File: config.mk
export PLATFORM = ihp-sg13g2
export DESIGN_NAME = mem_stage_dmem_ctrl
export DESIGN_NICKNAME = d
export VERILOG_FILES = /design/src/rtl/mem_stage_dmem_ctrl.sv
export SDC_FILE = /design/constraint.sdc
export NUM_CORES = 1
export LEC_CHECK = 0
export BUFFER_PORTS_ARGS = -buffer_cell sg13g2_buf_2
export CORE_MARGIN = 22
export CORE_UTILIZATION = 51
export DETAILED_ROUTE_END_ITERATION = 6
export HOLD_SLACK_MARGIN = 0.02
export PLACE_DENSITY = 0.86
export SLEW_MARGIN = 20
export SYNTH_ARGS = -nofsm -noshare
export SYNTH_HDL_FRONTEND = slang
export SYNTH_SLANG_ARGS = --single-unit
File: constraint.sdc
create_clock -name clk_i -period 1.26 [get_ports clk_i]
set_input_delay 0.126 -clock clk_i [delete_from_list [all_inputs] [get_ports clk_i]]
set_output_delay 0.126 -clock clk_i [all_outputs]
set_load 0.005 [all_outputs]
File: src/rtl/mem_stage_dmem_ctrl.sv
// MEM-stage data-memory controller: decodes RV32 load/store requests, runs one
// req/ack transaction per access and stalls the pipeline until it completes.
module mem_stage_dmem_ctrl #(
    parameter int ADDR_W = 32
) (
    input  logic              clk_i,
    input  logic              rst_ni,
    input  logic              mem_read_i,
    input  logic              mem_write_i,
    input  logic [2:0]        funct3_i,
    input  logic [ADDR_W-1:0] addr_i,
    input  logic [31:0]       wdata_i,
    output logic              busywait_o,
    output logic [31:0]       rdata_o,
    output logic              misaligned_o,
    output logic              mm_req_o,
    output logic              mm_we_o,
    output logic [ADDR_W-1:0] mm_addr_o,
    output logic [3:0]        mm_be_o,
    output logic [31:0]       mm_wdata_o,
    input  logic              mm_ack_i,
    input  logic [31:0]       mm_rdata_i
);

    typedef enum logic [1:0] {IDLE, ACCESS, DONE} state_t;

    state_t      state_q, state_d;
    logic        req, illegal, valid, start, ld_en;
    logic [3:0]  be_d;
    logic [31:0] wdata_d, ld_data;
    logic [2:0]  f3_q;
    logic [1:0]  lane_q;
    logic [7:0]  ld_b;
    logic [15:0] ld_h;

    assign req          = mem_read_i | mem_write_i;
    assign misaligned_o = rst_ni & req & illegal;
    assign valid        = rst_ni & req & ~illegal;
    assign mm_req_o     = (state_q == ACCESS);

    always_comb begin
        illegal = 1'b0;
        case (funct3_i)
            3'b000, 3'b100: illegal = 1'b0;
            3'b001, 3'b101: illegal = addr_i[0];
            3'b010:         illegal = |addr_i[1:0];
            default:        illegal = 1'b1;
        endcase
    end

    // Stores replicate data across lanes so memory only needs the byte enables.
    always_comb begin
        be_d    = 4'b1111;
        wdata_d = wdata_i;
        if (mem_write_i) begin
            case (funct3_i[1:0])
                2'b00: begin
                    be_d    = 4'b0001 << addr_i[1:0];
                    wdata_d = {4{wdata_i[7:0]}};
                end
                2'b01: begin
                    be_d    = addr_i[1] ? 4'b1100 : 4'b0011;
                    wdata_d = {2{wdata_i[15:0]}};
                end
                default: begin
                    be_d    = 4'b1111;
                    wdata_d = wdata_i;
                end
            endcase
        end
    end

    always_ff @(posedge clk_i or negedge rst_ni) begin
        if (!rst_ni) state_q <= IDLE;
        else         state_q <= state_d;
    end

    // DONE always returns to IDLE so the request still held by MEM cannot retrigger.
    always_comb begin
        state_d    = state_q;
        busywait_o = 1'b0;
        start      = 1'b0;
        ld_en      = 1'b0;
        case (state_q)
            IDLE: begin
                busywait_o = valid;
                if (valid) begin
                    start   = 1'b1;
                    state_d = ACCESS;
                end
            end
            ACCESS: begin
                busywait_o = 1'b1;
                if (mm_ack_i) begin
                    ld_en   = ~mm_we_o;
                    state_d = DONE;
                end
            end
            DONE:    state_d = IDLE;
            default: state_d = IDLE;
        endcase
    end

    always_comb begin
        ld_b = mm_rdata_i[{lane_q, 3'b000} +: 8];
        ld_h = lane_q[1] ? mm_rdata_i[31:16] : mm_rdata_i[15:0];
        case (f3_q)
            3'b000:  ld_data = {{24{ld_b[7]}}, ld_b};
            3'b100:  ld_data = {24'b0, ld_b};
            3'b001:  ld_data = {{16{ld_h[15]}}, ld_h};
            3'b101:  ld_data = {16'b0, ld_h};
            default: ld_data = mm_rdata_i;
        endcase
    end

    always_ff @(posedge clk_i or negedge rst_ni) begin
        if (!rst_ni) begin
            mm_we_o    <= 1'b0;
            mm_addr_o  <= '0;
            mm_be_o    <= 4'b0;
            mm_wdata_o <= 32'b0;
            f3_q       <= 3'b0;
            lane_q     <= 2'b0;
            rdata_o    <= 32'b0;
        end else begin
            if (start) begin
                mm_we_o    <= mem_write_i;
                mm_addr_o  <= {addr_i[ADDR_W-1:2], 2'b00};
                mm_be_o    <= be_d;
                mm_wdata_o <= wdata_d;
                f3_q       <= funct3_i;
                lane_q     <= addr_i[1:0];
            end
            if (ld_en) rdata_o <= ld_data;
        end
    end

endmodule

=== Word-level counts from Yosys, hierarchy flattened ===
Cells that the tools add are included.

* Bits in registers: 106
* Bits of input ports: 104
* Output and inout bits: 104

* Equality and inequality tests: 11
* Shifts and indexed selects: 2
* Muxes and demuxes: 16
* Bitwise logic cells: 6
* Reduce and logical (&&, ||, !) cells: 8

{| class="wikitable"
|+ Operators with widths
! cell !! count
|-
| $pmux W32 S4 || 1
|-
| $pmux W32 S2 || 1
|-
| $mux W32 || 1
|-
| $shiftx A32 B6 Y8 || 1
|-
| $mux W16 || 1
|-
| $eq A3 B3 Y1 const B || 4
|-
| $mux W4 || 2
|-
| $pmux W4 S2 || 1
|-
| $eq A3 B1 Y1 const B || 2
|-
| $logic_not A3 Y1 || 2
|-
| $reduce_or A2 Y1 || 3
|-
| $eq A2 B1 Y1 const B || 2
|-
| $logic_not A2 Y1 || 2
|-
| $mux W1 || 4
|-
| $mux W2 || 2
|-
| $pmux W2 S2 || 1
|-
| $shl A1 B2 Y4 const A || 1
|-
| $and A1 B1 Y1 || 3
|-
| $eq A3 B2 Y1 const B || 1
|-
| $pmux W1 S3 || 1
|-
| $ne A2 B1 Y1 const B || 1
|-
| $ne A2 B2 Y1 const B || 1
|-
| $not A1 Y1 || 2
|-
| $pmux W1 S2 || 1
|-
| 2 further kinds || 2
|}

=== Logic depth before layout (Yosys ltp) ===
Gate-level depths: netlist of run 1.

* Depth after elaboration: 7
* Depth in mapped cells: 7
* Mapped depth without buffers: 5

=== Least setup slack after synthesis of run 1 ===
Ideal clock, no wire load.

* Kind: flip-flop to flip-flop
* From: reg state_q[0]
* To: reg f3_q[0]
* Setup time: 0.123 ns
* Arrival time: 0.841 ns
* Data required time: 1.137 ns
* Path slack: 0.296 ns
* Stages on the path, launching flop included: 7
* Buffers on the path: 2
* Cells stage by stage: dfrbpq_1 -> nor2_1 -> nand3_1 -> nor2_1 -> buf_2 -> buf_8 -> mux2_1

* Longest elaborated chain between the ends: 2

{| class="wikitable"
|+ RTL lines
! item !! line !! RTL
|-
| start: declaration || 27 || <nowiki>state_t state_q, state_d;</nowiki>
|-
| start signal: assignment || 75 || <nowiki>else state_q <= state_d;</nowiki>
|-
| $logic_not A2 Y1 || 84 || <nowiki>case (state_q)</nowiki>
|-
| $mux W1 || 84 ||
|-
| end signal: assignment || 131 || <nowiki>f3_q <= funct3_i;</nowiki>
|-
| end: declaration || 31 || <nowiki>logic [2:0] f3_q;</nowiki>
|}

Every way passes these cells.
A chain may end at the register's enable or synchronous reset.

=== Worst setup path after layout of run 1 ===
* From: in addr_i[1]
* To: out misaligned_o

* Longest elaborated chain between the ends: 3

{| class="wikitable"
|+ RTL lines
! item !! line !! RTL
|-
| start: declaration || 11 || <nowiki>input logic [ADDR_W-1:0] addr_i,</nowiki>
|-
| $reduce_or A2 Y1 || 46 || <nowiki>3'b010: illegal = |addr_i[1:0];</nowiki>
|-
| $pmux W1 S3 || 43 || <nowiki>case (funct3_i)</nowiki>
|-
| $and A1 B1 Y1 || 37 || <nowiki>assign misaligned_o = rst_ni & req & illegal;</nowiki>
|-
| end: declaration || 15 || <nowiki>output logic misaligned_o,</nowiki>
|}

Every way passes these cells.

==> flow_summary.ini, run 1 <==
[power]
p_int_mw = 8.56
power.density_nw_per_um2 = 844
p_total_mw = 11.1
power.switching_mw = 2.58
pwr-share-seq_pct = 59.0
p_leak_nw = 423
p_sw_share_pct = 23.1
peakVddDrop_v = 0.00746
pwr-share-comb_pct = 25.0
pwr-share-clk_pct = 16.0

[sta]
drv_fanout = 1
worstMarginPinSlew_ns = 0.275
post-route-period-util_pct = 95.9
skew_ns = 0.00412
fmax_mhz = 828
setup_violations = 0
hold_violations = 0
fin_crit_ns = 1.21
maxSlewViolCount = 0
rsz0062_at_grt = yes
slew_headroom_pct = 89.0

[worst_setup_path]
crit_required_ns = 1.13
crit_buf_inv = 4
cpMaxStageDelayCell = dlygate4sd3_1
cp_common_cell = buf_2
cp-end-kind = primary output
cp-start-kind = input port
crit_type = in -> out
arrival_ns = 1.08
crit_fanout = 7
slowest_delay_ns = 0.36
cp_top_family = buffers and inverters
crit_chain = dlygate4sd3_1 -> buf_2 -> nor2_2 -> a21oi_1 -> buf_2 -> and3_1 -> buf_2

[finish]
drive_gt1_share_pct = 31.6
areaGrowthSynthToFinish_pct = 42.6
diodes = 0
final_nets = 908
post-route-util_pct = 74.2

[clocking]
numCtsBuffers = 17
h-tree-depth = 4
clock_latency_ns = 0.34
clkTransAtPathRegs_ns = 0.04
cts_tree = built
clock-sinks = 106
cts_buffer_depth = 2
cts_root_buf = buf_4

[route]
remaining_drc_errors = 0
vias = 5156
drtPass1Iterations = 5
avgViaCountPerCell = 6.38
wl_per_cell_um = 34.9
drt_iter0_markers = 374
ant_nets = 0
postRouteWirelength_um = 28200

[global_routing]
antenna_found_initial = 0
track_usage_pct = 11.6
grt_max_degree = 17
grt-ovfl-total = 0
grt_pass1_wl_um = 40300
grt_pass1_vias = 5137

[logic_synthesis]
synthCells = 455
synth_area_per_cell_um2 = 20.3
synthTopCellsByCount = dfrbpq_1, mux2_1, nand3_1
synth_area_leaders = dfrbpq_1, mux2_1, nand3_1
ys_types = 32
ys_warn_count = 1
syn_area_um2 = 9250
synth_top_area_share_pct = 56.1
yosysMostFrequentCell = dfrbpq_1
yosysSeqAreaShare_pct = 56.1
yosys.area.top_type = dfrbpq_1
ys_ff_latch = 106
synth_ff_type = dfrbpq_1

[floorplanning]
die_y_um = 179
num_rows = 35
die_w_um = 179
dieArea_um2 = 31900
io_pins = 208
taps = 0
coreArea_um2 = 17800
initial_core_util_pct = 52.0

[hold_path]
hp-class = in -> reg

[run_status]
violations = fanout limit
status = finished with violations

[run]
maxCapViolations = 0

[placement]
place_hpwl_um = 20100
routabilityCongestion = 0.627
port_buffers = 205
per-stage QoR:
step	setup WS (ns)	hold WS (ns)	area (µm²)	setup TNS (ns)	cells
after global routing	-0.00336	0.0279	13200	-0.00336	808
final	0.0520	0.0478	13200	0	808
after floorplan	0.296	0.208	9260	0	456
after CTS	0.0107	0.0269	13100	0	802
after detailed placement	0.0395	0.292	11400	0	698
after global placement	0.119	0.285	11400	0	698
worst paths after layout:
check / cells past startpoint / from / endpoint / slack [ns]
worst min-delay path: 3 / mm_rdata_i[17] / rdata_o[17] / 0.05
worst max-delay path: 7 / addr_i[1] / misaligned_o / 0.05
worst min register to register: 2 / mm_be_o[2] / mm_be_o[2] / 0.30
max in group asynchronous: 4 / rst_ni / rdata_o[17] / 0.66
min in group asynchronous: 2 / rst_ni / mm_be_o[0] / 0.19
worst max register to register: 6 / state_q[1] / rdata_o[1] / 0.09
cell families (layout without fill, tap and decap cells):
logic type | count (synthesis) | in the layout | synth area share, %
AOI/OAI and AO/OA | 62 | 62 | 6.96
buffers and inverters | 59 | 411 | 5.51
DFF | 106 | 106 | 56.1
muxes | 85 | 85 | 16.9
other | 1 | 2 | 0.0785
and+or+nand+nor | 142 | 142 | 14.4
repair_timing:
action,4_1_cts,5_1_grt
gates resized for setup,0,7
setup buffers,1,3
endpoints found under the hold margin,81,3
setup endpoints to repair,1,44
pin swaps,0,2
hold buffers,80,3
layer usage:
layer   vias up  GRT usage (%)  routed length, µm
Metal1     2414              -                  -
Metal2     2464           29.4              14000
Metal3      270           17.7              12400
Metal4        8          0.824               1790
Metal5        -              0                 60
area by class of cell:
type / instances / area (µm²)
flip-flops and latches: 106 / 5190
repair buffers: 366 / 3890
tie cells: 2 / 14.5
clock inverters: 6 / 32.7
clock buffers: 17 / 392
inverters: 22 / 120
fillers: 666 / 4590
multi-input cells: 289 / 3550
power by group through the flow:
| stage | combinational (mW) | sequential (mW) | clock, mW |
|---|---|---|---|
| after floorplan | 1.15 | 6.44 | 0 |
| after global placement | 2.44 | 6.54 | 0 |
| after detailed placement | 2.55 | 6.56 | 0 |
| after CTS | 2.71 | 6.54 | 1.80 |
| after global routing | 3.00 | 6.65 | 1.91 |
| final | 2.79 | 6.57 | 1.78 |
flip-flops by register name (all words and copies together), names as in the netlist:
register and cells:
f3_q 3, state_q 2, mm_be_o 4, mm_addr_o 30
mm_we_o 1, rdata_o 32, mm_wdata_o 32, lane_q 2
tightest hold or removal path, delay by kind of cell:
kind | cells | cell delay [ns]
and+or+nand+nor | 2 | 0.16
buffers and inverters | 1 | 0.06
cells in the final DEF (no fill, tap or decap):
cell / synthesis / layout
nor4_1: 1 / 1
nor2_1: 15 / 13
inv_1: 22 / 28
nand2b_2: 1 / 1
tielo: 1 / 2
or2_1: 3 / 3
nand2_1: 18 / 18
nand2b_1: 4 / 4
buf_1: 11 / 57
nor2b_1: 7 / 7
a21oi_2: 1 / 1
or3_1: 8 / 8
buf_4: 3 / 3
a21oi_1: 6 / 6
buf_8: 4 / 20
nand3b_1: 1 / 1
nor3_1: 1 / 1
nand4_1: 17 / 17
a21o_2: 0 / 1
and3_2: 0 / 1
buf_2: 19 / 220
mux2_1: 84 / 84
nor4_2: 1 / 1
a221oi_1: 8 / 8
and3_1: 2 / 1
o21ai_1: 30 / 30
a22oi_1: 16 / 16
mux4_1: 1 / 1
dlygate4sd3_1: 0 / 83
nor2_2: 3 / 5
dfrbpq_1: 106 / 106
nand2_2: 1 / 1
nand3_1: 58 / 58
nor3_2: 1 / 1
Note: power is estimated with default switching activity, not from simulation.
==> inputs of run 2 (changes only) <==
--- a/config.mk
+++ b/config.mk
@@ -6,11 +6,13 @@
 export NUM_CORES = 1
 export LEC_CHECK = 0
 export BUFFER_PORTS_ARGS = -buffer_cell sg13g2_buf_2
+export CELL_PAD_IN_SITES_DETAIL_PLACEMENT = 0
+export CELL_PAD_IN_SITES_GLOBAL_PLACEMENT = 1
 export CORE_MARGIN = 22
-export CORE_UTILIZATION = 51
+export CORE_UTILIZATION = 40
 export DETAILED_ROUTE_END_ITERATION = 6
 export HOLD_SLACK_MARGIN = 0.02
-export PLACE_DENSITY = 0.86
+export PLACE_DENSITY = 0.85
 export SLEW_MARGIN = 20
 export SYNTH_ARGS = -nofsm -noshare
 export SYNTH_HDL_FRONTEND = slang
==> run 2 against run 1 <==
The run still ends with fanout limit unresolved. Sequential share of layout area rose by 0.75 points. Final cell count fell by 4.2%. Global-route usage fell by 3.1 points. Sequential cell count did not move. Die area rose by 20%. Maximum frequency rose by 3.7%. Non-clock buffer count fell by 34. Critical path depth did not move. Count of clock-buffer cells in the layout did not move. Clock power rose by 62%. Combinational power fell by 5%.
==> flow_summary.ini, run 2 (synthesis results as in run 1) <==
[run_status]
status = finished with violations
violations = fanout limit

[run]
maxCapViolations = 0

[global_routing]
grt-ovfl-total = 0
track_usage_pct = 8.46
grt_pass1_wl_um = 36700
grt_pass1_vias = 4964
grt_max_degree = 17
antenna_found_initial = 0

[finish]
layout_commonest_cell = buf_2
reg.largest.list = mm_wdata_o (32), rdata_o (32), mm_addr_o (30)
areaGrowthSynthToFinish_pct = 39.9
final_cell_mix = buf_2, dfrbpq_1, mux2_1
final_nets = 874
post-route-util_pct = 56.4
multi_input_area_um2 = 3540
register_area_um2 = 5190
fillers = 1200
drive_gt1_share_pct = 31.7
diodes = 0

[worst_setup_path]
crit_required_ns = 1.43
cp-end-kind = flip-flop
crit_type = reg -> reg
arrival_ns = 1.34
crit_fanout = 7
cp-start-kind = flip-flop
r2r_setup_slack_ns = 0.1

[power]
peakVddDrop_v = 0.00819
p_leak_nw = 735
power.density_nw_per_um2 = 929
p_total_mw = 12.0

[sta]
hold_ws_ns = 0.0419
worstMarginPinSlew_ns = 0.240
rsz0062_at_grt = yes
skew_ns = 0.0181
drv_fanout = 1
fin_crit_ns = 1.16
fmax_mhz = 859
setup_violations = 0
maxSlewViolCount = 0
slew_headroom_pct = 90.4
post-route-period-util_pct = 92.4
hold_violations = 0
fin_setup_tns_ns = 0

[route]
wl_per_cell_um = 32.4
drt_iter0_markers = 191
postRouteWirelength_um = 25100
avgViaCountPerCell = 5.89
vias = 4561
remaining_drc_errors = 0
ant_nets = 0
drtPass1Iterations = 4

[placement]
routabilityCongestion = 0.611
place_hpwl_um = 20000
port_buffers = 205

[floorplanning]
io_pins = 208
die_y_um = 196
coreArea_um2 = 22900
dieArea_um2 = 38400
initial_core_util_pct = 40.3
die_w_um = 196
num_rows = 40
taps = 0

[clocking]
h-tree-depth = 4
clock_latency_ns = 0.30
clock-sinks = 106
cts_tree = built
cts_buffer_depth = 2
cts_root_buf = buf_8
clkTransAtPathRegs_ns = 0.03
numCtsBuffers = 17

[hold_path]
hp-class = in -> reg
run 2: layout make-up:
type	instances	area share, %
multi-input combinational	289	27.4
timing repair buffer	332	25.4
clock buffer	17	5.79
sequential	106	40.1
inverter	22	0.925
tie	2	0.112
clock inverter	6	0.252
run 2: layer usage:
metal / part of all wire, % / vias to the layer above / wire (µm) / GRT usage (%)
Metal3: 48 / 81 / 12000 / 14.6
Metal1: - / 2348 / - / -
Metal5: 0 / - / 0 / 0
Metal2: 50 / 2132 / 12700 / 19.7
Metal4: 1.9 / 0 / 477 / 0.139
run 2: worst max-delay path: stages, from the launching register on:
cell and delay [ns]:
dfrbpq_1 0.20, nand2b_2 0.16, inv_1 0.06, nand3b_1 0.09, buf_1 0.18, nor2_2 0.17
buf_1 0.11, a221oi_1 0.08
run 2: final timing paths:
check                             from        endpoint  cells past startpoint
setup / recovery            state_q[1]      rdata_o[3]                      7
hold / removal             funct3_i[2]         f3_q[2]                      2
setup reg to reg            state_q[1]      rdata_o[3]                      7
hold reg to reg            rdata_o[15]     rdata_o[15]                      2
max in group asynchronous       rst_ni      rdata_o[5]                      4
min in group asynchronous       rst_ni  mm_wdata_o[18]                      2
run 2: power by group:
group,internal [mW],switching (mW)
clock network,1.91,0.969
logic,1.47,1.17
registers,6.06,0.442
total,9.45,2.58
run 2: repair_timing:
item | 4_1_cts | 5_1_grt
hold endpoints to repair | 37 | 8
setup buffers | 2 | 3
gates resized for setup | 1 | 4
pin swaps | 1 | 2
hold buffers | 37 | 8
endpoints found under the setup margin | 1 | 15
run 2: through the flow:
step	setup slack, ns	area, µm²	std cells
after floorplan	0.296	9260	456
after global placement	0.0774	11300	701
after detailed placement	0.0519	11300	701
after CTS	0.0476	12700	763
after global routing	-0.00323	12900	774
final	0.0953	12900	774
==> inputs of run 3 (changes only) <==
--- a/config.mk
+++ b/config.mk
@@ -12,7 +12,7 @@
 export CORE_UTILIZATION = 40
 export DETAILED_ROUTE_END_ITERATION = 6
 export HOLD_SLACK_MARGIN = 0.02
-export PLACE_DENSITY = 0.85
+export PLACE_DENSITY_LB_ADDON = 0.1
 export SLEW_MARGIN = 20
 export SYNTH_ARGS = -nofsm -noshare
 export SYNTH_HDL_FRONTEND = slang
==> run 3 against run 2 <==
Combinational power decreased by 2%. Power is 0.43% lower. Critical endpoint is now rdata_o[17]. Core utilization down 0.33 points. First-iteration DRC count increased by 2.1%. Via count is 3.2% lower. The flow still finishes with violations (fanout limit). Die area unchanged. Sequential share of layout area is 0.24 points higher. Non-clock buffer count is 7 lower.
==> flow_summary.ini, run 3 (synthesis results as in run 1) <==
[run_status]
status = finished with violations
violations = fanout limit

[worst_setup_path]
cpMaxStageDelayCell = dlygate4sd3_1
slowest_delay_ns = 0.36
cp-end-kind = flip-flop
cp_common_cell = buf_2
crit_chain = dlygate4sd3_1 -> buf_2 -> mux4_1 -> or2_1 -> nand4_1 -> buf_2 -> nand3_1
arrival_ns = 1.35
crit_type = in -> reg
crit_required_ns = 1.44
crit_buf_inv = 3
cp_top_family = buffers and inverters
crit_fanout = 5
cp-start-kind = input port

[placement]
routabilityCongestion = 0.617
placed_area_um2 = 11400
place_inst = 702
port_buffers = 205
place_hpwl_um = 20200

[floorplanning]
num_rows = 40
initial_core_util_pct = 40.3
die_y_um = 196
taps = 0
dieArea_um2 = 38400
die_w_um = 196
io_pins = 208
coreArea_um2 = 22900

[global_routing]
grt-ovfl-total = 0
antenna_found_initial = 0
grt_pass1_wl_um = 36000
grt_pass1_vias = 4882
track_usage_pct = 8.48
grt_max_degree = 17

[sta]
drv_fanout = 1
worstMarginPinSlew_ns = 0.345
maxSlewViolCount = 0
fmax_mhz = 855
post-route-period-util_pct = 92.8
setup_violations = 0
hold_ws_ns = 0.0310
slew_headroom_pct = 86.2
rsz0062_at_grt = yes
skew_ns = 0.00732
fin_crit_ns = 1.17
hold_violations = 0

[route]
drt_iter0_markers = 195
drtPass1Iterations = 4
wl_per_cell_um = 32.0
vias = 4417
ant_nets = 0
remaining_drc_errors = 0
wl_metal2_um = 13300
avgViaCountPerCell = 5.76
dr_wl_metal3_um = 11000
wl_metal4_um = 223
postRouteWirelength_um = 24600

[clocking]
cts_tree = built
h-tree-depth = 4
cts_root_buf = buf_8
clock_latency_ns = 0.30
clkTransAtPathRegs_ns = 0.03
numCtsBuffers = 17
cts_buffer_depth = 2
clock-sinks = 106

[finish]
instances_no_fill = 767
areaGrowthSynthToFinish_pct = 39.1
diodes = 0
final_nets = 867
reg.largest.list = mm_wdata_o (32), rdata_o (32), mm_addr_o (30)
drive_gt1_share_pct = 32.5
final_area_um2 = 12900
layout_commonest_cell = buf_2
final_cell_mix = buf_2, dfrbpq_1, mux2_1

[power]
power.switching_mw = 2.53
power.density_nw_per_um2 = 931
p_int_mw = 9.45
pwr-share-seq_pct = 54.1
pwr-share-comb_pct = 21.7
p_leak_nw = 728
peakVddDrop_v = 0.0110
pwr-share-clk_pct = 24.1
p_sw_share_pct = 21.1

[run]
maxCapViolations = 0

[hold_path]
hp-class = in -> reg
-- run 3: changes by cell type in the layout (fill, tap and decap cells not counted) --
cell / previous run / this run
buf_4: 1 / 4
and3_1: 1 / 2
buf_8: 6 / 5
buf_1: 69 / 61
dlygate4sd3_1: 45 / 41
buf_2: 212 / 215
and3_2: 1 / 0
-- run 3: area by class of cell --
cell class                      count  area (µm²)
Timing Repair Buffer              325        3220
Clock buffer                       17         749
Multi-Input combinational cell    289        3540
Tie cell                            2        14.5
Sequential cell                   106        5190
Fill cell                        1266       10100
Clock inverter                      6        32.7
Inverter                           22         120
-- run 3: per-stage QoR --
stage,total power [mW],setup slack [ns],utilization (%),TNS [ns]
after global placement,9.06,0.0561,49.7,0
final,12.0,0.0908,56.1,0
after global routing,12.5,-0.00476,56.1,-0.00476
after detailed placement,9.10,0.0201,49.7,0
after CTS,12.1,0.0509,56.1,0
after floorplan,7.60,0.296,-,0
-- run 3: final timing paths --
kind	startpoint	to	slack, ns	depth (start not counted)
min in group asynchronous	rst_ni	state_q[1]	0.08	1
max reg2reg	lane_q[1]	rdata_o[17]	0.11	5
min reg2reg	mm_be_o[1]	mm_be_o[1]	0.30	2
max	mm_rdata_i[7]	rdata_o[17]	0.09	7
min	wdata_i[25]	mm_wdata_o[25]	0.03	3
max in group asynchronous	rst_ni	mm_wdata_o[27]	0.41	4
-- run 3: power by group through the flow --
stage                     Combinational (mW)  Sequential [mW]  Clock (mW)
final                                   2.60             6.48        2.89
after floorplan                         1.15             6.44           0
after CTS                               2.66             6.50        2.94
after global placement                  2.53             6.53           0
after global routing                    2.88             6.58        3.05
after detailed placement                2.58             6.53           0
-- run 3: what timing repair did --
item	in CTS	in global routing
hold buffers	41	0
endpoints found under the hold margin	41	0
setup buffers	1	0
setup endpoints to repair	1	17
pin swaps	1	1
resized for setup	0	1
-- run 3: layer usage --
layer	track usage [%]	part of all wire, %	vias up
Metal3	13.6	45	49
Metal4	0	0.91	0
Metal2	21.1	54	2027
Metal1	-	-	2341
Metal5	0	0	-
-- run 3: tightest hold or removal path, stage by stage --
cell,delay (ns)
buf_2,0.06
nand4_1,0.04
nand3_1,0.07
